### config.mk
export PLATFORM = asap7
export DESIGN_NAME = control_fsm
export DESIGN_NICKNAME = d
export VERILOG_FILES = /design/src/rtl/control_fsm.sv
export SDC_FILE = /design/constraint.sdc
export NUM_CORES = 1
export LEC_CHECK = 0
export ABC_AREA = 1
export BUFFER_PORTS_ARGS = -buffer_cell BUFx4_ASAP7_75t_R
export CORE_UTILIZATION = 52
export CORNER = TC
export CTS_CLUSTER_SIZE = 24
export DETAILED_ROUTE_END_ITERATION = 10
export MAX_ROUTING_LAYER = M5
export PLACE_DENSITY_LB_ADDON = 0.1
export SYNTH_ARGS = -nofsm -noshare
export SYNTH_HDL_FRONTEND = slang
export SYNTH_SLANG_ARGS = --single-unit
### constraint.sdc
# times in ps, capacitances in fF
create_clock -name clk -period 300 [get_ports clk]
set_input_delay 30 -clock clk [delete_from_list [all_inputs] [get_ports clk]]
set_output_delay 30 -clock clk [all_outputs]
set_load 1 [all_outputs]
### src/rtl/control_fsm.sv
// Multi-cycle control unit for the 16-bit datapath: fetches into IR, sequences
// FETCH/DECODE/EXEC/MEM/WB, decodes datapath strobes, counts retires, traps faults.
module control_fsm #(
    parameter int FETCH_WAIT_MAX = 255,
    parameter int COUNT_W        = 16
) (
    input  logic               clk,
    input  logic               proc_rst,
    input  logic [15:0]        instr_in,
    input  logic               instr_valid,
    input  logic               Carry,
    input  logic               Zero,
    input  logic               alu_zero,
    output logic               fetch_req,
    output logic [15:0]        instruction,
    output logic               ir_write,
    output logic               reg_write,
    output logic               mem_read,
    output logic               mem_write,
    output logic               alu_src,
    output logic               pc_write,
    output logic               pc_src,
    output logic [2:0]         alu_op,
    output logic [2:0]         state,
    output logic               illegal,
    output logic               timeout,
    output logic [COUNT_W-1:0] instr_count
);

    localparam int WAIT_W = (FETCH_WAIT_MAX > 1) ? $clog2(FETCH_WAIT_MAX + 1) : 1;

    localparam logic [3:0] OP_ADD  = 4'b0000;
    localparam logic [3:0] OP_ADI  = 4'b0001;
    localparam logic [3:0] OP_NAND = 4'b0010;
    localparam logic [3:0] OP_LW   = 4'b1010;
    localparam logic [3:0] OP_SW   = 4'b1011;
    localparam logic [3:0] OP_BEQ  = 4'b1100;
    localparam logic [3:0] OP_HLT  = 4'b1111;

    localparam logic [2:0] ALU_ADD  = 3'b000;
    localparam logic [2:0] ALU_SUB  = 3'b001;
    localparam logic [2:0] ALU_NAND = 3'b010;

    typedef enum logic [2:0] {
        S_FETCH  = 3'b000,
        S_DECODE = 3'b001,
        S_EXEC   = 3'b010,
        S_MEM    = 3'b011,
        S_WB     = 3'b100,
        S_HALT   = 3'b111
    } state_t;

    state_t            st;
    logic [WAIT_W-1:0] wait_cnt;

    logic [3:0] op;
    logic [1:0] cz;
    logic       is_rtype;
    logic       legal;
    logic       r_cond;

    assign state = st;
    assign op    = instruction[15:12];
    assign cz    = instruction[1:0];

    assign is_rtype = (op == OP_ADD) || (op == OP_NAND);
    assign legal    = (is_rtype && (cz != 2'b11)) || (op == OP_ADI) || (op == OP_LW) ||
                      (op == OP_SW) || (op == OP_BEQ) || (op == OP_HLT);

    // Conditional write for R-type, using the flags as they stand during WB
    always_comb begin
        r_cond = 1'b0;
        case (cz)
            2'b00:   r_cond = 1'b1;
            2'b10:   r_cond = Carry;
            2'b01:   r_cond = Zero;
            default: r_cond = 1'b0;
        endcase
    end

    always_ff @(posedge clk or negedge proc_rst) begin
        if (!proc_rst) begin
            st          <= S_FETCH;
            instruction <= '0;
            instr_count <= '0;
            illegal     <= 1'b0;
            timeout     <= 1'b0;
            wait_cnt    <= '0;
        end else begin
            case (st)
                S_FETCH: begin
                    if (instr_valid) begin
                        instruction <= instr_in;
                        wait_cnt    <= '0;
                        st          <= S_DECODE;
                    end else if (FETCH_WAIT_MAX != 0) begin
                        // Trap on the cycle that would bring the count up to the limit
                        if (wait_cnt == WAIT_W'(FETCH_WAIT_MAX - 1)) begin
                            timeout  <= 1'b1;
                            wait_cnt <= '0;
                            st       <= S_HALT;
                        end else begin
                            wait_cnt <= wait_cnt + WAIT_W'(1);
                        end
                    end
                end
                S_DECODE: begin
                    if (!legal) begin
                        illegal <= 1'b1;
                        st      <= S_HALT;
                    end else if (op == OP_HLT) begin
                        st <= S_HALT;
                    end else begin
                        st <= S_EXEC;
                    end
                end
                S_EXEC: begin
                    case (op)
                        OP_LW, OP_SW: st <= S_MEM;
                        OP_BEQ: begin
                            instr_count <= instr_count + COUNT_W'(1);
                            st          <= S_FETCH;
                        end
                        default: st <= S_WB;
                    endcase
                end
                S_MEM: begin
                    if (op == OP_LW) begin
                        st <= S_WB;
                    end else begin
                        instr_count <= instr_count + COUNT_W'(1);
                        st          <= S_FETCH;
                    end
                end
                S_WB: begin
                    instr_count <= instr_count + COUNT_W'(1);
                    st          <= S_FETCH;
                end
                S_HALT: st <= S_HALT;
                default: st <= S_HALT;
            endcase
        end
    end

    // Strobes decode from registered state/IR; everything is forced low while in reset
    always_comb begin
        fetch_req = 1'b0;
        ir_write  = 1'b0;
        reg_write = 1'b0;
        mem_read  = 1'b0;
        mem_write = 1'b0;
        alu_src   = 1'b0;
        pc_write  = 1'b0;
        pc_src    = 1'b0;
        alu_op    = ALU_ADD;
        if (proc_rst) begin
            case (st)
                S_FETCH: begin
                    fetch_req = 1'b1;
                    ir_write  = instr_valid;
                end
                S_DECODE: begin
                    pc_write = legal && (op != OP_HLT);
                end
                S_EXEC: begin
                    case (op)
                        OP_NAND: alu_op = ALU_NAND;
                        OP_ADI, OP_LW, OP_SW: alu_src = 1'b1;
                        OP_BEQ: begin
                            alu_op   = ALU_SUB;
                            pc_write = alu_zero;
                            pc_src   = 1'b1;
                        end
                        default: ;
                    endcase
                end
                S_MEM: begin
                    alu_src   = 1'b1;
                    mem_read  = (op == OP_LW);
                    mem_write = (op == OP_SW);
                end
                S_WB: begin
                    case (op)
                        OP_ADD:  reg_write = r_cond;
                        OP_NAND: begin
                            reg_write = r_cond;
                            alu_op    = ALU_NAND;
                        end
                        OP_ADI, OP_LW: begin
                            reg_write = 1'b1;
                            alu_src   = 1'b1;
                        end
                        default: ;
                    endcase
                end
                default: ;
            endcase
        end
    end

endmodule

==> impl_metrics.yaml, run 1 <==
timing:
  drv_slew: 0
  tns_ps: -25.42
  max_slew_margin: 0.7248
  period_share: 1.026
  clock.fmax_mhz: 3247
  fin_ws_ps: -7.949
  worst_pin_slew_ps: 88.08
  rsz0062_at_grt: "yes"
  min_period_ps: 307.9
  skew_ps: 6.595
  setup_viol: 4
  final_hold_viol_count: 0
clocking:
  cts_sinks: 45
  clk_pin_slew_ps: 42
  cts_max_level: 2
  cts_root_buf: "BUFx2"
  insertion_delay_ps: 57
  cts_max_path_buffers: 2
  cts_inserted_buffers: 5
  cts_tree: "built"
final_layout:
  multi_input_area_sq_um: 20.66
  fillerInstances: 423
  drive_gt1_frac: 0.3487
  diodes: 0
  syn2layout_area_growth_pct: 31.15
  finalInstanceArea_sq_um: 54.02
  seq_area_sq_um: 17.06
  layout.nets: 454
floorplan:
  die_w_microns: 10.90
  start_util: 0.5383
  design.die.area_sq_um: 118.8
  coreArea_sq_um: 76.52
  die_h_microns: 10.90
  pin_count: 70
  placementRows: 32
worst_hold_path:
  hold_class: "input pin to flip-flop"
global_route:
  grt_max_degree: 27
  track_usage: 0.1067
  overflow: 0
  grt_pass1_wl_microns: 1287
  grt_pass1_vias: 2856
synthesis:
  yosys_register_bits: 45
  synth_cell_types: 32
  synth.most_common_cell: "INVx1"
  syn_area_sq_um: 41.19
  yosysTopAreaCellShare: 0.4142
  syn_avg_cell_area_sq_um: 0.1359
  yosys.area.top_type: "DFFASRHQNx1"
  yosys-top-cells-area: "DFFASRHQNx1 (41%), NOR2x1 (7.2%), AND3x1 (6.6%)"
  synth_cells: 303
  synthArstFlopShare: 1.000
  synth_common_cells: "INVx1 (48), DFFASRHQNx1 (45), NOR2x1 (34)"
  yosysWarnings: 1
  synth_top_flop_cell: "DFFASRHQNx1"
  ys_seq_area_frac: 0.4142
worst_setup_path:
  start_kind: "flip-flop"
  cp_slowest_stage_delay_ps: 85
  path_delay_family: "flip-flops"
  worst_ep_required_time_ps: 270
  crit_buf_inv: 3
  critPathArrivalTime_ps: 278
  critPathMaxFanout: 3
  critPathKind: "flip-flop to output port"
  critPathSlowestCell: "DFFASRHQNx1"
  endpoint_kind: "output port"
  worstPathCellList: "BUFx3 > NOR2x2 > NAND2x2 > INVx2 > NOR2x1 > OAI21x1 > AND3x1 > BUFx4f"
drt:
  via_count: 2928
  antenna_left: 0
  post-route-drc-count: 0
  wl_m2_microns: 294
  wl_per_cell_microns: 1.531
  first_pass_iters: 3
  viasPerCell: 5.891
  wl_m3_microns: 384
  m4WireLength_microns: 52
  wl_microns: 761
  drt_iter0_drc: 68
  routed.top_layer: "M5"
placement:
  placed_area_sq_um: 51.32
  gp_congestion: 0.5557
  hpwl_microns: 585.7
  io_buffers: 68
power:
  cellPowerDensity_mw_per_mm2: 3826
  leakagePower_uw: 0.05280
  ir_worst_vdd_mv: 1.785
run:
  drv_cap: 0
outcome:
  violations: "negative setup slack"
  status: "complete, but fails checks"
[registers in the layout, indices dropped and copies added (netlist names)]
register,flops
instr_count,16
instruction,16
wait_cnt,8
state,3
illegal,1
timeout,1
[worst register-to-register path: stages, from the launching register on]
cell and delay [ps]:
DFFASRHQNx1 85, BUFx3 31, NOR2x2 14, NAND2x2 12, BUFx3 20, OAI21x1 20
NOR2x2 25, BUFx4f 32, NAND2x1 16, XOR2x2 23
[power by group]
group / internal (uW) / switching (uW) / leakage, uW / total (uW)
registers: 106 / 0 / 0.00697 / 106
logic: 6.77 / 10.8 / 0.0452 / 17.6
clock network: 23.9 / 59.0 / 0.000614 / 82.9
[kinds of logic after synthesis]
kind of cell	share of synthesized area
other cells	0.002124
compound gates	0.1221
flops	0.4142
simple gates	0.3122
xor+xnor	0.05487
buf+inv	0.09451
[timing repair]
action,CTS,global route
setup endpoints to repair,9,10
setup buffers,15,0
hold buffers,1,0
hold endpoints to repair,19,0
gates resized for setup,14,2
pin swaps,9,1
[path summary, 6_finish.rpt]
check,from,endpoint,slack [ps],depth (start not counted)
max in group asynchronous,proc_rst,instruction[0]$_DFFE_PN0P_,258,2
worst min-delay path,instr_in[13],instruction[13]$_DFFE_PN0P_,5,3
min in group asynchronous,proc_rst,instr_count[14]$_DFFE_PN0P_,8,2
worst min register to register,illegal$_DFFE_PN0P_,illegal$_DFFE_PN0P_,53,1
worst max-delay path,instruction[15]$_DFFE_PN0P_,reg_write,-8,8
worst max register to register,instruction[15]$_DFFE_PN0P_,instr_count[2]$_DFFE_PN0P_,8,9
[per-layer routing]
metal / GRT usage / up-vias
M5: 0.02847 / 0
M3: 0.1677 / 144
M2: 0.1818 / 1593
M6: - / 0
M4: 0.02173 / 42
M1: - / 1149
M7: - / -
[placed cells by master, fill, tap and decap left out, drive strengths merged]
master / count
AND2: 6
AND3: 31
AND4: 3
AO21: 22
AOI21: 8
AOI22: 1
BUF: 96
DFFASRHQN: 45
INV: 57
NAND2: 29
NAND3: 8
NOR2: 41
NOR3: 6
OA21: 7
OAI21: 10
OAI22: 1
OR2: 1
OR3: 1
TIEHI: 45
TIELO: 1
XNOR2: 2
XOR2: 12
[area by class of cell]
cell class | count | area share
Clock buffer | 6 | 0.008097
Clock inverter | 2 | 0.003239
Inverter | 55 | 0.05047
Multi-Input combinational cell | 189 | 0.3825
Sequential cell | 45 | 0.3158
Tap cell | 64 | 0.03455
Tie cell | 46 | 0.03725
Timing Repair Buffer | 90 | 0.1682
[through the flow]
stage | hold slack [ps] | total power, uW | utilization | worst slack (ps) | cells
global route | 1.679 | 213.5 | 0.7060 | -19.99 | 497
global placement | 43.69 | 127.5 | 0.6707 | 19.39 | 474
finish | 5.032 | 206.7 | 0.7060 | -7.949 | 497
floorplan | 8.837 | 116.9 | - | 31.97 | 347
detailed placement | 43.58 | 127.6 | 0.6707 | 13.83 | 474
CTS | 3.870 | 208.1 | 0.7050 | -6.567 | 498
(Power assumes the default switching activity.)
==> run 2: changes to the inputs <==
BUFFER_PORTS_ARGS = -buffer_cell BUFx3_ASAP7_75t_R   (was -buffer_cell BUFx4_ASAP7_75t_R)
==> run 2 against run 1 <==
  * Critical endpoint is now pc_write
  * Die area did not move
  * Flip-flop and latch count stayed put
  * Power grew 2.2%
  * Critical path depth shrank 1
  * The flow still finishes with violations (negative setup slack)
  * Worst setup slack improved by 3.7 ps
==> impl_metrics.yaml, run 2 (same netlist as run 1, synthesis figures left out) <==
drt:
  antenna_left: 0
  wl_microns: 778
  first_pass_iters: 4
  drt_iter0_drc: 71
  wl_per_cell_microns: 1.508
  via_count: 3005
  post-route-drc-count: 0
  viasPerCell: 5.824
worst_hold_path:
  hold_class: "input pin to flip-flop"
  worstHoldStart: "instr_in[11]"
worst_setup_path:
  regToRegSetupSlack_ps: 12
  critPathKind: "flip-flop to output port"
  critPathLaunch: "state[1]$_DFFE_PN0P_"
  endpoint_kind: "output port"
  critPathArrivalTime_ps: 274
  worst_ep_required_time_ps: 270
  worstReg2RegStart: "instruction[15]$_DFFE_PN0P_"
  critPathMaxFanout: 5
  start_kind: "flip-flop"
clocking:
  clk_pin_slew_ps: 44
  cts_inserted_buffers: 5
  cts_root_buf: "BUFx2"
  insertion_delay_ps: 58
  cts_max_level: 2
  cts_tree: "built"
  cts_sinks: 45
  cts_max_path_buffers: 2
run:
  drv_cap: 0
placement:
  io_buffers: 68
  placed_area_sq_um: 50.33
  hpwl_microns: 588.1
  gp_congestion: 0.5539
  dp_worst_setup_slack_ps: 14.75
floorplan:
  design.die.area_sq_um: 118.8
  pin_count: 70
  die_h_microns: 10.90
  coreArea_sq_um: 76.52
  start_util: 0.5383
  placementRows: 32
  die_w_microns: 10.90
global_route:
  grt_pass1_wl_microns: 1310
  grt_max_degree: 29
  track_usage: 0.1080
  grt_pass1_vias: 2914
  overflow: 0
power:
  p_sw_uw: 72.90
  p_clk_frac: 0.401
  combPwrFrac: 0.096
  cellPowerDensity_mw_per_mm2: 3882
  seqPwrFrac: 0.503
  leakagePower_uw: 0.05218
  ir_worst_vdd_mv: 1.747
  swShare: 0.3453
  internal_power_uw: 138.2
timing:
  rsz0062_at_grt: "yes"
  fin_ws_ps: -4.214
  drv_slew: 0
  final_hold_viol_count: 0
  min_period_ps: 304.2
  max_slew_margin: 0.7169
  worst_pin_slew_ps: 90.58
  setup_viol: 3
  clock.fmax_mhz: 3287
  period_share: 1.014
  skew_ps: 5.446
final_layout:
  reg_top3: "instr_count: 16 flops, instruction: 16 flops, wait_cnt: 8 flops"
  diodes: 0
  mostFrequentLayoutCell: "BUFx3"
  finalInstanceArea_sq_um: 54.40
  drive_gt1_frac: 0.3761
  layout.nets: 473
  syn2layout_area_growth_pct: 32.07
  final_cell_mix: "BUFx3 (89), INVx1 (45), DFFASRHQNx1 (45), TIEHIx1 (45), NOR2x1 (33)"
  fillerInstances: 435
outcome:
  violations: "negative setup slack"
  status: "complete, but fails checks"
==> run 2: final timing paths <==
| kind | end | cells after the start |
|---|---|---|
| max reg2reg | instr_count[2]$_DFFE_PN0P_ | 9 |
| min | instruction[11]$_DFFE_PN0P_ | 4 |
| max in group asynchronous | instr_count[2]$_DFFE_PN0P_ | 3 |
| max | pc_write | 7 |
| min reg2reg | illegal$_DFFE_PN0P_ | 1 |
| min in group asynchronous | instruction[5]$_DFFE_PN0P_ | 3 |
==> run 2: what timing repair did <==
action / 4_1_cts / 5_1_grt
hold buffers: 18 / 0
setup buffers: 16 / 0
setup endpoints to repair: 8 / 6
pin swaps: 5 / 3
hold endpoints to repair: 33 / 0
gates resized for setup: 10 / 2
==> run 2: routing by layer <==
metal,share of wire,wire length (microns),GRT usage
M5,0.035,27,0.02465
M7,0,0,-
M3,0.52,404,0.1743
M6,0,0,-
M4,0.085,66,0.02675
M2,0.36,280,0.1776
==> run 2: per-stage QoR <==
| step | setup TNS [ps] | power (uW) | utilization | instances | hold WS (ps) |
|---|---|---|---|---|---|
| floorplan | 0 | 116.9 | - | 347 | 8.837 |
| global placement | 0 | 126.3 | 0.6578 | 474 | 39.03 |
| detailed placement | 0 | 126.4 | 0.6578 | 474 | 38.50 |
| CTS | -11.14 | 211.7 | 0.7088 | 516 | 11.31 |
| global route | -41.50 | 218.3 | 0.7109 | 516 | 9.469 |
| finish | -9.952 | 211.2 | 0.7109 | 516 | 12.58 |
==> run 2: worst max-delay path: stages (launching register included) <==
cell and delay, ps:
DFFASRHQNx1 63, BUFx3 28, INVx5 14, NAND3x1 18, INVx2 18, AND3x1 35
AO21x1 23, BUFx3 17
==> run 2: power by group through the flow <==
| stage | combinational, uW | clock, uW | sequential, uW |
|---|---|---|---|
| finish | 20.3 | 84.7 | 106 |
| global route | 21.6 | 90.6 | 106 |
| CTS | 20.0 | 85.5 | 106 |
| detailed placement | 15.9 | 0 | 111 |
| global placement | 15.8 | 0 | 111 |
| floorplan | 6.32 | 0 | 111 |
==> run 2: final cells by class <==
class / count / area, sq um / share of cell area
Tie cell: 46 / 2.012 / 0.03699
Inverter: 55 / 2.726 / 0.05012
Sequential cell: 45 / 17.06 / 0.3136
Multi-Input combinational cell: 189 / 20.76 / 0.3817
Tap cell: 64 / 1.866 / 0.03431
Clock inverter: 2 / 0.1750 / 0.003216
Timing Repair Buffer: 109 / 9.360 / 0.1721
Clock buffer: 6 / 0.4374 / 0.008041
==> run 3: changes to the inputs <==
RECOVER_POWER = 100   (was default)
==> run 3 against run 2 <==
  * Wire length shrank 0.13%
  * Worst setup slack is essentially flat
  * Utilization shrank 0.76 points
  * Hold slack gained 0.20 ps
  * Clock-buffer cell count is the same
  * Global-route usage is the same
  * The run still ends with negative setup slack unresolved
  * Critical endpoint unchanged
  * Largest cell class unchanged
  * Cell area shrank 1.1%
  * Register-to-register slack lost 12 ps
  * Flip-flop and latch count is the same
  * Clock skew is essentially flat
==> impl_metrics.yaml, run 3 (same netlist as run 1, synthesis figures left out) <==
outcome:
  status: "complete, but fails checks"
  violations: "negative setup slack"
clocking:
  insertion_delay_ps: 58
  clk_pin_slew_ps: 43
  cts_inserted_buffers: 5
  cts_sinks: 45
  cts_max_level: 2
  cts_tree: "built"
  cts_root_buf: "BUFx2"
  cts_max_path_buffers: 2
timing:
  drv_slew: 0
  worst_pin_slew_ps: 128.1
  timing.hold.ws_ps: 12.78
  final_hold_viol_count: 0
  max_slew_margin: 0.5998
  skew_ps: 5.451
  fin_ws_ps: -4.240
  period_share: 1.014
  rsz0062_at_grt: "yes"
  setup_viol: 3
  min_period_ps: 304.2
  clock.fmax_mhz: 3287
worst_setup_path:
  start_kind: "flip-flop"
  endpoint_kind: "output port"
  critPathKind: "flip-flop to output port"
  worst_ep_required_time_ps: 270
  critPathMaxFanout: 5
  critPathArrivalTime_ps: 274
drt:
  first_pass_iters: 4
  drt_iter0_drc: 72
  wl_microns: 777
  wl_per_cell_microns: 1.506
  viasPerCell: 5.839
  via_count: 3013
  antenna_left: 0
  post-route-drc-count: 0
power:
  ir_worst_vdd_mv: 1.740
  cellPowerDensity_mw_per_mm2: 3921
  leakagePower_uw: 0.04962
  finalPower_uw: 211.0
final_layout:
  fillerInstances: 452
  reg_top3: "instr_count: 16 flops, instruction: 16 flops, wait_cnt: 8 flops"
  final_core_util: 0.7033
  layout.nets: 473
  diodes: 0
  final_cell_mix: "BUFx2 (61), BUFx3 (53), INVx1 (46)"
  mostFrequentLayoutCell: "BUFx2"
  syn2layout_area_growth_pct: 30.66
  drive_gt1_frac: 0.3739
floorplan:
  die_w_microns: 10.90
  die_h_microns: 10.90
  coreArea_sq_um: 76.52
  start_util: 0.5383
  design.die.area_sq_um: 118.8
  pin_count: 70
  placementRows: 32
placement:
  io_buffers: 68
  dp_worst_setup_slack_ps: 14.75
  gp_congestion: 0.5539
  hpwl_microns: 588.1
global_route:
  grt_max_degree: 29
  grt_pass1_vias: 2914
  grt_pass1_wl_microns: 1310
  overflow: 0
  track_usage: 0.1080
worst_hold_path:
  hold_class: "input pin to flip-flop"
run:
  drv_cap: 0
## run 3: worst max-delay path, cell delays in order (launching register included)
cell and delay, ps:
DFFASRHQNx1 63, BUFx3 28, INVx5 14, NAND3x1 18, INVx2 18, AND3x1 35, AO21x1 23, BUFx3 17
## run 3: report_power, final
| part | internal [uW] | switching (uW) |
|---|---|---|
| Sequential | 106 | 0 |
| Clock | 23.6 | 61.0 |
| Combinational | 8.37 | 11.8 |
| Total | 138 | 72.8 |
## run 3: stage by stage
stage / cells / cell area [sq um] / setup TNS (ps)
CTS: 516 / 54.24 / -11.14
global placement: 474 / 50.33 / 0
floorplan: 347 / 43.11 / 0
global route: 516 / 53.81 / -76.28
detailed placement: 474 / 50.33 / 0
finish: 516 / 53.81 / -10.74
## run 3: what timing repair did
action                                  4_1_cts  5_1_grt
endpoints found under the setup margin        8        6
setup buffers                                16        0
resized for setup                            10        2
pin swaps                                     5        3
hold endpoints to repair                     33        0
hold buffers                                 18        0
## run 3: path summary, 6_finish.rpt
path	start	end	slack, ps	depth (start not counted)
hold / removal	instr_in[9]	instruction[9]$_DFFE_PN0P_	13	4
min in group asynchronous	proc_rst	instruction[5]$_DFFE_PN0P_	16	3
max in group asynchronous	proc_rst	instr_count[2]$_DFFE_PN0P_	230	3
hold reg to reg	illegal$_DFFE_PN0P_	illegal$_DFFE_PN0P_	54	1
setup / recovery	state[1]$_DFFE_PN0P_	pc_write	-4	7
setup reg to reg	instruction[15]$_DFFE_PN0P_	instr_count[2]$_DFFE_PN0P_	0.05	9
## run 3: layout make-up
| type | count | area (sq um) | area share |
|---|---|---|---|
| clock buffer | 6 | 0.4374 | 0.008128 |
| clock inverter | 2 | 0.1750 | 0.003251 |
| inverter | 55 | 2.712 | 0.05039 |
| multi-input combinational | 189 | 20.76 | 0.3858 |
| sequential | 45 | 17.06 | 0.3170 |
| tap | 64 | 1.866 | 0.03468 |
| tie | 46 | 2.012 | 0.03739 |
| timing repair buffer | 109 | 8.792 | 0.1634 |
## run 3: per-layer routing
layer	vias to the layer above	GRT usage	wire, microns
M2	1617	0.1776	281
M3	167	0.1743	403
M5	0	0.02465	26
M7	-	-	0
M4	40	0.02675	66
M6	0	-	0
M1	1189	-	-
